--- config.mk ---
export PLATFORM = asap7
export DESIGN_NAME = modulo_varre_linha
export DESIGN_NICKNAME = d
export VERILOG_FILES = /design/src/rtl/modulo_varre_linha_pkg.sv /design/src/rtl/modulo_decod_linha.sv /design/src/rtl/modulo_varre_linha.sv
export SDC_FILE = /design/constraint.sdc
export NUM_CORES = 1
export LEC_CHECK = 0
export BUFFER_PORTS_ARGS = -buffer_cell BUFx2_ASAP7_75t_R
export CAP_MARGIN = 10
export CORE_MARGIN = 1
export CORE_UTILIZATION = 59
export CORNER = WC
export DETAILED_ROUTE_END_ITERATION = 7
export PLACE_DENSITY_LB_ADDON = 0.05
export SLEW_MARGIN = 10
export SYNTH_ARGS = -nofsm -noshare
export SYNTH_HDL_FRONTEND = slang
export SYNTH_HIERARCHICAL = 1
export SYNTH_MINIMUM_KEEP_SIZE = 0
export SYNTH_SLANG_ARGS = --single-unit
--- constraint.sdc ---
# times in ps, capacitances in fF
create_clock -name clk -period 710 [get_ports clk]
set_input_delay 142 -clock clk [delete_from_list [all_inputs] [get_ports clk]]
set_output_delay 142 -clock clk [all_outputs]
set_load 0.5 [all_outputs]
--- src/rtl/modulo_varre_linha_pkg.sv ---
// Shared definitions for the matrix row scanner and the column driver.
package modulo_varre_linha_pkg;

  typedef enum logic [1:0] {
    ST_IDLE  = 2'd0,
    ST_SHOW  = 2'd1,
    ST_BLANK = 2'd2
  } state_e;

  // Ceiling log2; returns 0 for v <= 1.
  function automatic int clog2(input int v);
    int r;
    r = 0;
    while ((1 << r) < v) r++;
    return r;
  endfunction

  // Keeps derived widths at a minimum of one bit.
  function automatic int max1(input int v);
    return (v < 1) ? 1 : v;
  endfunction

endpackage

--- src/rtl/modulo_decod_linha.sv ---
// Row index to one-hot decoder with selectable output polarity.
module modulo_decod_linha #(
  parameter int N_ROWS     = 7,
  parameter int IDX_W      = 3,
  parameter int ACTIVE_LOW = 1
)(
  input  logic [IDX_W-1:0]  idx,
  input  logic              on,
  output logic [N_ROWS-1:0] sel
);

  // One-hot of idx when on, otherwise all rows off; polarity applied last.
  always_comb begin
    sel = '0;
    for (int i = 0; i < N_ROWS; i++) sel[i] = on && (idx == IDX_W'(i));
    if (ACTIVE_LOW != 0) sel = ~sel;
  end

endmodule

--- src/rtl/modulo_varre_linha.sv ---
// Matrix row scanner: each row is shown for DWELL cycles, separated by
// BLANK all-off cycles, with hold/override and enable control.
module modulo_varre_linha
  import modulo_varre_linha_pkg::*;
#(
  parameter int N_ROWS     = 7,
  parameter int DWELL      = 1000,
  parameter int BLANK      = 2,
  parameter int ACTIVE_LOW = 1,
  localparam int IDX_W     = max1(clog2(N_ROWS))
)(
  input  logic              clk,
  input  logic              rst,
  input  logic              en,
  input  logic              hold,
  input  logic [IDX_W-1:0]  hold_row,
  output logic [N_ROWS-1:0] row_sel,
  output logic [IDX_W-1:0]  row_idx,
  output logic              row_strobe,
  output logic              frame_done
);

  localparam int CNT_W = max1(clog2(DWELL + 1));
  localparam int BLK_W = max1(clog2(BLANK + 1));
  localparam logic [IDX_W-1:0]  LAST_ROW = IDX_W'(N_ROWS - 1);
  localparam logic [CNT_W-1:0]  LAST_CNT = CNT_W'(DWELL - 1);
  localparam logic [BLK_W-1:0]  LAST_BLK = BLK_W'((BLANK > 0) ? BLANK - 1 : 0);
  localparam logic [N_ROWS-1:0] ROWS_OFF = (ACTIVE_LOW != 0) ? '1 : '0;

  state_e             state_q, state_d;
  logic [IDX_W-1:0]   row_q, row_d, hold_clamped, row_next;
  logic [CNT_W-1:0]   cnt_q, cnt_d;
  logic [BLK_W-1:0]   blk_q, blk_d;
  logic               held_q, held_d;
  logic               row_strobe_q, row_strobe_d;
  logic               frame_done_q, frame_done_d;
  logic [N_ROWS-1:0]  row_sel_q, row_sel_d;
  logic               show_d;

  assign hold_clamped = (32'(hold_row) >= 32'(N_ROWS)) ? LAST_ROW : hold_row;
  assign row_next     = (row_q == LAST_ROW) ? '0 : row_q + IDX_W'(1);

  // Next-state: the _q registers describe the cycle currently on the outputs.
  always_comb begin
    state_d      = state_q;
    row_d        = row_q;
    cnt_d        = cnt_q;
    blk_d        = blk_q;
    held_d       = 1'b0;
    row_strobe_d = 1'b0;
    if (!en) begin
      state_d = ST_IDLE;
      cnt_d   = '0;
      blk_d   = '0;
    end else begin
      case (state_q)
        ST_IDLE: begin
          state_d      = ST_SHOW;
          cnt_d        = '0;
          row_strobe_d = 1'b1;
        end
        ST_SHOW: begin
          if (hold) begin
            row_d  = hold_clamped;
            cnt_d  = '0;
            held_d = 1'b1;
          end else if (held_q) begin
            // First free cycle after a hold restarts the held row.
            cnt_d        = '0;
            row_strobe_d = 1'b1;
          end else if (cnt_q == LAST_CNT) begin
            row_d = row_next;
            cnt_d = '0;
            if (BLANK == 0) row_strobe_d = 1'b1;
            else begin
              state_d = ST_BLANK;
              blk_d   = '0;
            end
          end else begin
            cnt_d = cnt_q + CNT_W'(1);
          end
        end
        ST_BLANK: begin
          if (blk_q == LAST_BLK) begin
            state_d      = ST_SHOW;
            cnt_d        = '0;
            blk_d        = '0;
            row_strobe_d = 1'b1;
          end else begin
            blk_d = blk_q + BLK_W'(1);
          end
        end
        default: state_d = ST_IDLE;
      endcase
    end
  end

  assign show_d       = (state_d == ST_SHOW);
  assign frame_done_d = show_d && !held_d && (row_d == LAST_ROW) && (cnt_d == LAST_CNT);

  modulo_decod_linha #(
    .N_ROWS     (N_ROWS),
    .IDX_W      (IDX_W),
    .ACTIVE_LOW (ACTIVE_LOW)
  ) u_decod (
    .idx (row_d),
    .on  (show_d),
    .sel (row_sel_d)
  );

  // State and output registers; outputs are decoded from next state so
  // they line up with the registered state.
  always_ff @(posedge clk) begin
    if (rst) begin
      state_q      <= ST_IDLE;
      row_q        <= '0;
      cnt_q        <= '0;
      blk_q        <= '0;
      held_q       <= 1'b0;
      row_sel_q    <= ROWS_OFF;
      row_strobe_q <= 1'b0;
      frame_done_q <= 1'b0;
    end else begin
      state_q      <= state_d;
      row_q        <= row_d;
      cnt_q        <= cnt_d;
      blk_q        <= blk_d;
      held_q       <= held_d;
      row_sel_q    <= row_sel_d;
      row_strobe_q <= row_strobe_d;
      frame_done_q <= frame_done_d;
    end
  end

  assign row_sel    = row_sel_q;
  assign row_idx    = row_q;
  assign row_strobe = row_strobe_q;
  assign frame_done = frame_done_q;

endmodule

==> qor.yml, run 1 <==
placed_design:
  placed_cell_area_sq_um: 25.6
  gp_congestion: 0.494
  placedCellCount: 259
  port_buffers: 18
  dp_hpwl_um: 336
floorplan:
  start_util_pct: 61.4
  die_h_um: 8.39
  die_x_um: 8.39
  io_pins: 19
  coreArea_sq_um: 39.2
  rows: 23
  dieArea_sq_um: 70.4
critical_path:
  end_kind: "register"
  required_ps: 792
  worst-setup-path-type: "reg -> reg"
  worst_ep_arrival_time_ps: 659
  setup.worst_path.start_class: "register"
  worstPathMaxFanout: 9
sta:
  worst_pin_slew_ps: 127
  slew_violations: 0
  min_period_ps: 577
  final_hold_viol_count: 0
  max_slew_margin_pct: 60.3
  rsz0062_at_grt: "false"
  worst_hold_slack_ps: 101
  finalSetupTns_ps: 0
  fin_skew_ps: 8.26
  setup_violations: 0
  fmax_ghz: 1.73
  post-route-period-util_pct: 81.2
clock_tree:
  h-tree-depth: 1
  insertion_delay_ps: 77
  clk_pin_slew_ps: 70
  cts_buffers: 3
  cts_sinks: 27
  cts_tree: "done"
  clockBufferDepth: 2
  postCtsHoldBufs: 0
  post_cts_resized: 0
  root_buffer: "BUFx2"
  postCtsSetupBuffers: 0
yosys:
  synth_comb_area_leader: "simple AND/OR/NAND/NOR gates"
  yosys-top-cells-area: "DFFHQNx1 (33%), INVx1 (6.2%), AND3x1 (4.4%), NOR2x1 (4.4%), OA21x2 (4.2%)"
  synth_top_area_cell: "DFFHQNx1"
  synth_top_area_share_pct: 32.7
  ys_seq_area_share_pct: 32.7
  synth_compound_area_share_pct: 18.5
  ys_ff_latch: 27
  synthesis.nets: 213
  synth-xor-area-share_pct: 0
  synth_area_sq_um: 24.1
  synth_cell_types: 31
  ys.warnings.count: 33
  synth_fa_ha_area_share_pct: 0
  avgSynthCellArea_sq_um: 0.117
  yosys.area_share.simple_pct: 37.4
  syn-instance-count: 206
final_layout:
  diodes: 0
  areaGrowthSynthToFinish_pct: 8.23
  fin_nets: 225
  design_area_sq_um: 26.1
  drive_gt1_share_pct: 33.6
  stdcell_count: 263
worst_hold_path:
  holdCritPathClass: "in -> reg"
pwr:
  power-per-cell-area_nw_per_um2: 2340
  pwr-share-clk_pct: 30.6
  p_int_uw: 46.3
  comb_power_share_pct: 9.8
  vdd_drop_max_uv: 976
  p_sw_share_pct: 23.7
  p_seq_share_pct: 59.6
  p_total_uw: 61.1
  leakage_nw: 321
  p_switching_uw: 14.5
detailed_routing:
  vias: 1766
  drt_iter0_drc: 27
  avgViaCountPerCell: 6.71
  wl_m2_um: 160
  drtAntennaViolNets: 0
  firstDrtPassIters: 3
  wl_um: 434
  m3_wirelength_um: 220
  route.m4.wl_um: 39
  drc_errors: 0
  wire_per_inst_um: 1.65
flow_run:
  maxCapViolCount: 0
outcome:
  status: "finished, final reports clean"
grt:
  grt_max_degree: 16
  overflow: 0
  grt_first_pass_wirelength_um: 724
  grt_usage_pct: 8.03
  first_global_vias: 1646
layout by cell type (no fill, tap or decap), drive strengths merged:
| cell | instances |
|---|---|
| AND4 | 9 |
| OR2 | 11 |
| DFFHQN | 27 |
| AND2 | 10 |
| AO21 | 10 |
| NOR3 | 2 |
| AO211 | 1 |
| OAI22 | 2 |
| OAI21 | 4 |
| OR4 | 11 |
| OA211 | 5 |
| AOI21 | 3 |
| OR5 | 5 |
| INV | 37 |
| OA21 | 10 |
| BUF | 22 |
| AND3 | 12 |
| OR3 | 8 |
| NOR2 | 12 |
| AND5 | 3 |
| AOI211 | 1 |
| OA31 | 1 |
| AO31 | 1 |
| NAND2 | 10 |
worst paths after layout:
kind / from / endpoint / slack (ps) / depth (start not counted)
setup / recovery: cnt_q[0]$_SDFF_PP0_ / row_sel[1]$_SDFF_PP1_ / 133 / 8
hold / removal: hold / held_q$_SDFF_PP0_ / 101 / 2
setup reg to reg: cnt_q[0]$_SDFF_PP0_ / row_sel[1]$_SDFF_PP1_ / 133 / 8
hold reg to reg: state_q[1]$_SDFF_PP0_ / held_q$_SDFF_PP0_ / 118 / 1
cells by family after synthesis:
group           after synthesis
buf+inv                      48
flops                        27
simple gates                 93
compound gates               38
cell type report:
cell class / instances / area (sq um)
Multi-Input combinational cell: 131 / 13.5
Timing Repair Buffer: 18 / 1.31
Fill cell: 230 / 13.2
Clock buffer: 4 / 0.423
Sequential cell: 27 / 7.87
Tap cell: 46 / 1.34
Inverter: 37 / 1.66
cells in the mapped netlist (all sizes together):
library cell / count
NOR2: 12
AND5: 3
OA21: 10
AND4: 9
OR4: 11
OR3: 8
OAI21: 4
NOR3: 2
NAND2: 10
AO211: 1
INV: 37
AO21: 10
OR2: 11
OAI22: 2
DFFHQN: 27
AOI21: 3
BUF: 11
AND2: 10
OA211: 5
AOI211: 1
OA31: 1
AO31: 1
AND3: 12
OR5: 5
power groups by stage:
| stage | combinational, mW | clock [mW] | sequential, mW |
|---|---|---|---|
| after global routing | 0.00626 | 0.0198 | 0.0365 |
| after global placement | 0.00591 | 0 | 0.0379 |
| after floorplan | 0.00492 | 0 | 0.0376 |
| after CTS | 0.00596 | 0.0189 | 0.0364 |
| after detailed placement | 0.00592 | 0 | 0.0379 |
| final | 0.00596 | 0.0187 | 0.0364 |
critical path, cell delays in order (launching register included):
cell and delay, ps:
DFFHQNx1 137, OR3x1 66, OR5x1 111, OR4x1 67
AO21x1 45, NAND2x2 35, INVx2 20, OR4x2 62
OR2x2 37
registers in the layout (all words and copies together) (netlist names):
register and count:
row_strobe 1, row_sel 7, row_idx 3, held_q 1, state_q 2, blk_q 2
frame_done 1, cnt_q 10
per-stage QoR:
stage	utilization [%]	worst slack, ps
3_5_place_dp	65.4	143
5_1_grt	66.4	119
6_report	66.4	133
2_1_floorplan	-	169
3_3_place_gp	65.4	151
4_1_cts	66.4	137
per-layer routing:
metal | vias to the layer above | global-route usage (%) | part of all wire, %
M7 | - | 0 | 0
M6 | 0 | 0 | 0
M5 | 2 | 1.64 | 2.8
M4 | 19 | 1.68 | 9.0
M3 | 105 | 17.3 | 51
M2 | 914 | 18.1 | 37
M1 | 726 | - | -
Note: power is estimated with default switching activity, not from simulation.
==> run 2: changes to the inputs <==
Settings changed: CORE_UTILIZATION 59 to 53.
Clock period 710 ps to 530 ps, I/O delays scaled along.
==> run 2 against run 1 <==
Critical path depth unchanged. Core utilization decreased by 3.7 points. Global-route usage decreased by 0.74 points. Critical endpoint is now row_sel[3]$_SDFF_PP1_. Sequential power increased by 33%. Die area is 8.6% higher. Maximum frequency up 14%.
==> qor.yml, run 2 (synthesis results as in run 1) <==
outcome:
  status: "finished, final reports clean"
clock_tree:
  cts_buffers: 3  # unchanged
  clockBufferDepth: 2  # unchanged
  cts_tree: "done"
  cts_sinks: 27  # unchanged
  clk_pin_slew_ps: 78  # +8 ps
  postCtsHoldBufs: 0  # unchanged
  h-tree-depth: 1  # unchanged
  root_buffer: "BUFx2"
  postCtsSetupBuffers: 0  # unchanged
  insertion_delay_ps: 80  # +3 ps
  post_cts_resized: 0  # unchanged
floorplan:
  start_util_pct: 55.5  # -5.9 points
  io_pins: 19  # unchanged
  die_h_um: 8.74  # +4.2%
  die_x_um: 8.74  # +4.2%
  rows: 24  # +4.3%
  dieArea_sq_um: 76.4  # +8.6%
  coreArea_sq_um: 43.4  # +11%
detailed_routing:
  drtAntennaViolNets: 0  # unchanged
  drc_errors: 0  # unchanged
  avgViaCountPerCell: 6.68  # -0.54%
  firstDrtPassIters: 5  # +2
  drt_iter0_drc: 58  # +110%
  wl_um: 449  # +3.5%
  wire_per_inst_um: 1.62  # -1.8%
  vias: 1850  # +4.8%
sta:
  post-route-period-util_pct: 95.7  # +14 points
  fin_skew_ps: 8.98  # +0.717 ps
  final_hold_viol_count: 0  # unchanged
  slew_violations: 0  # unchanged
  fmax_ghz: 1.97  # +14%
  finalSetupTns_ps: 0  # unchanged
  rsz0062_at_grt: "false"
  min_period_ps: 507  # -69.6 ps
  max_slew_margin_pct: 66.1  # +5.8 points
  setup_violations: 0  # unchanged
  worst_pin_slew_ps: 109  # -18.7 ps
grt:
  m2_usage_pct: 15.9  # -2.2 points
  grt.busiest_layer: "M2"
  grt_max_degree: 17  # +1
  grt_usage_pct: 7.29  # -0.74 points
  grtUsagem4_pct: 1.50  # -0.18 points
  overflow: 0  # unchanged
  grt_first_pass_wirelength_um: 734  # +1.4%
  grt_use_m3_pct: 15.8  # -1.6 points
  first_global_vias: 1724  # +4.7%
worst_hold_path:
  holdCritPathClass: "in -> reg"
placed_design:
  placedCellCount: 273  # +5.4%
  dp_hpwl_um: 352  # +4.7%
  gp_congestion: 0.513  # +3.9%
  port_buffers: 18  # unchanged
critical_path:
  end_kind: "register"
  worst-setup-path-type: "reg -> reg"
  setup.worst_path.start_class: "register"
  worst_ep_arrival_time_ps: 593  # -66 ps
  worstPathMaxFanout: 6  # -3
  required_ps: 616  # -176 ps
final_layout:
  drive_gt1_share_pct: 37.1  # +3.5 points
  stdcell_count: 277  # +5.3%
  diodes: 0  # unchanged
  top_register: "cnt_q"
  fin_nets: 237  # +5.3%
  final_common_cell: "INVx1"
  final_util_pct: 62.8  # -3.7 points
  fill_cells: 244  # +6.1%
  final_cell_mix: "INVx1 (34), BUFx2 (33), DFFHQNx1 (27), AND3x1 (12), NOR2x1 (12)"
  areaGrowthSynthToFinish_pct: 13.1
  largest_reg_flops: 10  # unchanged
pwr:
  vdd_drop_max_uv: 1250  # +28%
  power-per-cell-area_nw_per_um2: 3360  # +43%
  leakage_nw: 344  # +7.2%
flow_run:
  maxCapViolCount: 0  # unchanged
## run 2: cell types whose count changed in the layout (fill, tap and decap cells not counted), sizes merged
cell / before / now
BUF: 22 / 34
## run 2: cell type report
class | instances | area [sq um] | area share (%)
timing repair buffer | 30 | 2.19 | 8.03
clock buffer | 4 | 0.656 | 2.41
inverter | 37 | 1.66 | 6.10
multi-input combinational | 131 | 13.5 | 49.4
sequential | 27 | 7.87 | 28.9
tap | 48 | 1.40 | 5.14
## run 2: worst paths after layout
check	from	to	slack (ps)	cells after the start
worst min-delay path	rst	row_sel[6]$_SDFF_PP1_	61	2
worst min register to register	state_q[0]$_SDFF_PP0_	held_q$_SDFF_PP0_	101	2
worst max register to register	cnt_q[8]$_SDFF_PP0_	row_sel[3]$_SDFF_PP1_	23	8
worst max-delay path	cnt_q[8]$_SDFF_PP0_	row_sel[3]$_SDFF_PP1_	23	8
## run 2: stage by stage
step / power, mW / setup WS [ps] / hold slack, ps / cell area (sq um)
detailed placement: 0.0588 / 30.8 / 105 / 26.6
finish: 0.0915 / 22.8 / 60.5 / 27.2
global placement: 0.0588 / 39.1 / 104 / 26.6
floorplan: 0.0568 / -10.4 / 94.5 / 24.1
CTS: 0.0919 / 24.8 / 60.0 / 27.2
global route: 0.0935 / 14.6 / 58.4 / 27.2
## run 2: worst max-delay path, cell delays in order, from the launching register on
cell and delay, ps:
DFFHQNx1 106, OR4x1 73, OR5x1 80, OR4x1 60, AO21x1 44, NAND2x2 32
INVx2 20, OR4x2 62, OR2x2 37
## run 2: metal layers
layer	part of all wire (%)	wire length, um
M2	37	166
M3	51	230
M4	8.7	39
M5	2.7	12
M6	0	0
M7	0	0
## run 2: power by group
part	leakage (nW)	internal [mW]	switching, mW	total, mW
Clock	12.7	0.0195	0.0152	0.0347
Sequential	74.3	0.0480	0.000451	0.0485
Combinational	257	0.00343	0.00472	0.00840
==> run 3: changes to the inputs <==
Settings changed: CELL_PAD_IN_SITES_DETAIL_PLACEMENT set to 1, CELL_PAD_IN_SITES_GLOBAL_PLACEMENT set to 1, CORE_UTILIZATION 53 to 41.
==> run 3 against run 2 <==
Clock skew shrank 0.22 ps. First-iteration DRC count shrank 78%. Sequential power is essentially flat. Die area grew 22%. Core utilization shrank 15 points. Routed wire length grew 20%. Sequential share of layout area shrank 0.17 points. Final cell count grew 4.3%. Via count grew 3.1%. Largest cell class unchanged. Highest routed layer unchanged.
==> qor.yml, run 3 (synthesis results as in run 1) <==
clock_tree:
  h-tree-depth: 1  # unchanged
  cts_tree: "done"
  insertion_delay_ps: 78  # -2 ps
  post_cts_resized: 0  # unchanged
  cts_sinks: 27  # unchanged
  clockBufferDepth: 2  # unchanged
  cts_buffers: 3  # unchanged
  root_buffer: "BUFx2"
  clk_pin_slew_ps: 73  # -5 ps
final_layout:
  top_register: "cnt_q"
  areaGrowthSynthToFinish_pct: 13.7
  final_common_cell: "BUFx2"
  drive_gt1_share_pct: 38.2  # +1.1 points
  largest_reg_flops: 10  # unchanged
  diodes: 0  # unchanged
  final_cell_mix: "BUFx2 (38), INVx1 (34), DFFHQNx1 (27), AND3x1 (12), NOR2x1 (12)"
  fin_nets: 241  # +1.7%
  fill_cells: 427  # +75%
sta:
  final_hold_viol_count: 0  # unchanged
  setup_violations: 0  # unchanged
  worst_hold_slack_ps: 65.6  # +5.09 ps
  max_slew_margin_pct: 64.6  # -1.5 points
  finalSetupTns_ps: 0  # unchanged
  fmax_ghz: 1.93  # -2.3%
  fin_skew_ps: 8.76  # -0.219 ps
  min_period_ps: 519  # +12.0 ps
  slew_violations: 0  # unchanged
  post-route-period-util_pct: 98.0  # +2.3 points
  worst_pin_slew_ps: 113  # +4.64 ps
detailed_routing:
  drc_errors: 0  # unchanged
  drt_iter0_drc: 13  # -78%
  drtAntennaViolNets: 0  # unchanged
  wire_per_inst_um: 1.87  # +15%
  avgViaCountPerCell: 6.60  # -1.1%
  wl_um: 539  # +20%
  vias: 1908  # +3.1%
  firstDrtPassIters: 3  # -2
critical_path:
  worst_ep_arrival_time_ps: 580  # -13 ps
  reg2reg_depth: 8  # unchanged
  timing.rr.end: "row_sel[0]$_SDFF_PP1_"
  end_kind: "register"
  max_stage_delay_ps: 103  # -3 ps
  regToRegSetupSlack_ps: 11  # -12 ps
  required_ps: 591  # -25 ps
  crit_family: "simple AND/OR/NAND/NOR gates"
  path_common_cell: "OR4x1"
  worstPathMaxFanout: 5  # -1
  setup.worst_path.start_class: "register"
  cp_num_cells: 8  # unchanged
  worst-setup-path-type: "reg -> reg"
  path_cells: "OR4x1 > OR5x1 > OR4x1 > AO21x1 > NAND2x2 > BUFx2 > OR4x2 > OR2x2"
  cp_slowest_cell: "DFFHQNx1"
  timing.rr.start: "cnt_q[8]$_SDFF_PP0_"
  crit_path_start: "cnt_q[8]$_SDFF_PP0_"
  worst-path-buf-inv: 1  # unchanged
  endpoint: "row_sel[0]$_SDFF_PP1_"
floorplan:
  die_h_um: 9.66  # +11%
  io_pins: 19  # unchanged
  coreArea_sq_um: 57.6  # +33%
  rows: 28  # +17%
  dieArea_sq_um: 93.4  # +22%
  die_x_um: 9.66  # +11%
  start_util_pct: 41.8  # -14 points
grt:
  grt_first_pass_wirelength_um: 868  # +18%
  grt_max_degree: 16  # -1
  grt_usage_pct: 7.56  # +0.27 points
  first_global_vias: 1871  # +8.5%
  overflow: 0  # unchanged
pwr:
  power-per-cell-area_nw_per_um2: 2830  # -16%
  vdd_drop_max_uv: 906  # -27%
  leakage_nw: 341  # -0.70%
placed_design:
  port_buffers: 18  # unchanged
  dp_hpwl_um: 425  # +21%
  gp_congestion: 0.554  # +7.9%
worst_hold_path:
  holdCritPathClass: "in -> reg"
  hold_depth: 2  # unchanged
flow_run:
  maxCapViolCount: 0  # unchanged
outcome:
  status: "finished, final reports clean"
-- run 3: changes by cell type in the layout (fill, tap and decap cells not counted), sizes merged --
cell / delta
BUF: +4
-- run 3: layer usage --
| metal | track usage (%) | wire (um) |
|---|---|---|
| M4 | 2.04 | 37 |
| M5 | 1.42 | 9 |
| M3 | 16.6 | 277 |
| M2 | 16.3 | 214 |
| M6 | 0 | 0 |
| M7 | 0 | 0 |
-- run 3: worst min-delay path by stage --
stage | from | endpoint | slack (ps)
global placement | state_q[0]$_SDFF_PP0_ | held_q$_SDFF_PP0_ | 103
finish | rst | row_sel[1]$_SDFF_PP1_ | 66
global route | rst | row_sel[1]$_SDFF_PP1_ | 64
CTS | rst | row_sel[3]$_SDFF_PP1_ | 65
detailed placement | state_q[0]$_SDFF_PP0_ | held_q$_SDFF_PP0_ | 102
floorplan | state_q[0]$_SDFF_PP0_ | held_q$_SDFF_PP0_ | 94
-- run 3: cell type report --
class / count / area (sq um) / share of cell area (%)
multi-input combinational: 131 / 13.5 / 49.1
sequential: 27 / 7.87 / 28.7
timing repair buffer: 34 / 2.48 / 9.05
inverter: 37 / 1.66 / 6.07
tap: 56 / 1.63 / 5.96
clock buffer: 4 / 0.292 / 1.06
-- run 3: repair_timing --
item                                    CTS  global route
hold endpoints to repair                  0             0
endpoints found under the setup margin    0             4
hold buffers                              0             0
setup buffers                             0             2
-- run 3: power breakdown --
part / internal [mW] / total [mW] / switching (mW) / leakage, nW
logic: 0.00353 / 0.00880 / 0.00501 / 263
registers: 0.0479 / 0.0483 / 0.000321 / 74.3
clock network: 0.00602 / 0.0203 / 0.0143 / 3.77
total: 0.0575 / 0.0774 / 0.0196 / 341
-- run 3: through the flow --
stage / instance area, sq um / util (%) / setup slack (ps) / power, mW / std cells
after floorplan: 24.1 / - / -10.4 / 0.0568 / 206
after global placement: 27.0 / 46.8 / 26.9 / 0.0590 / 283
after CTS: 27.3 / 47.3 / 9.28 / 0.0776 / 287
after detailed placement: 27.0 / 46.8 / 18.8 / 0.0591 / 283
after global routing: 27.4 / 47.6 / -2.71 / 0.0794 / 289
final: 27.4 / 47.6 / 10.7 / 0.0774 / 289
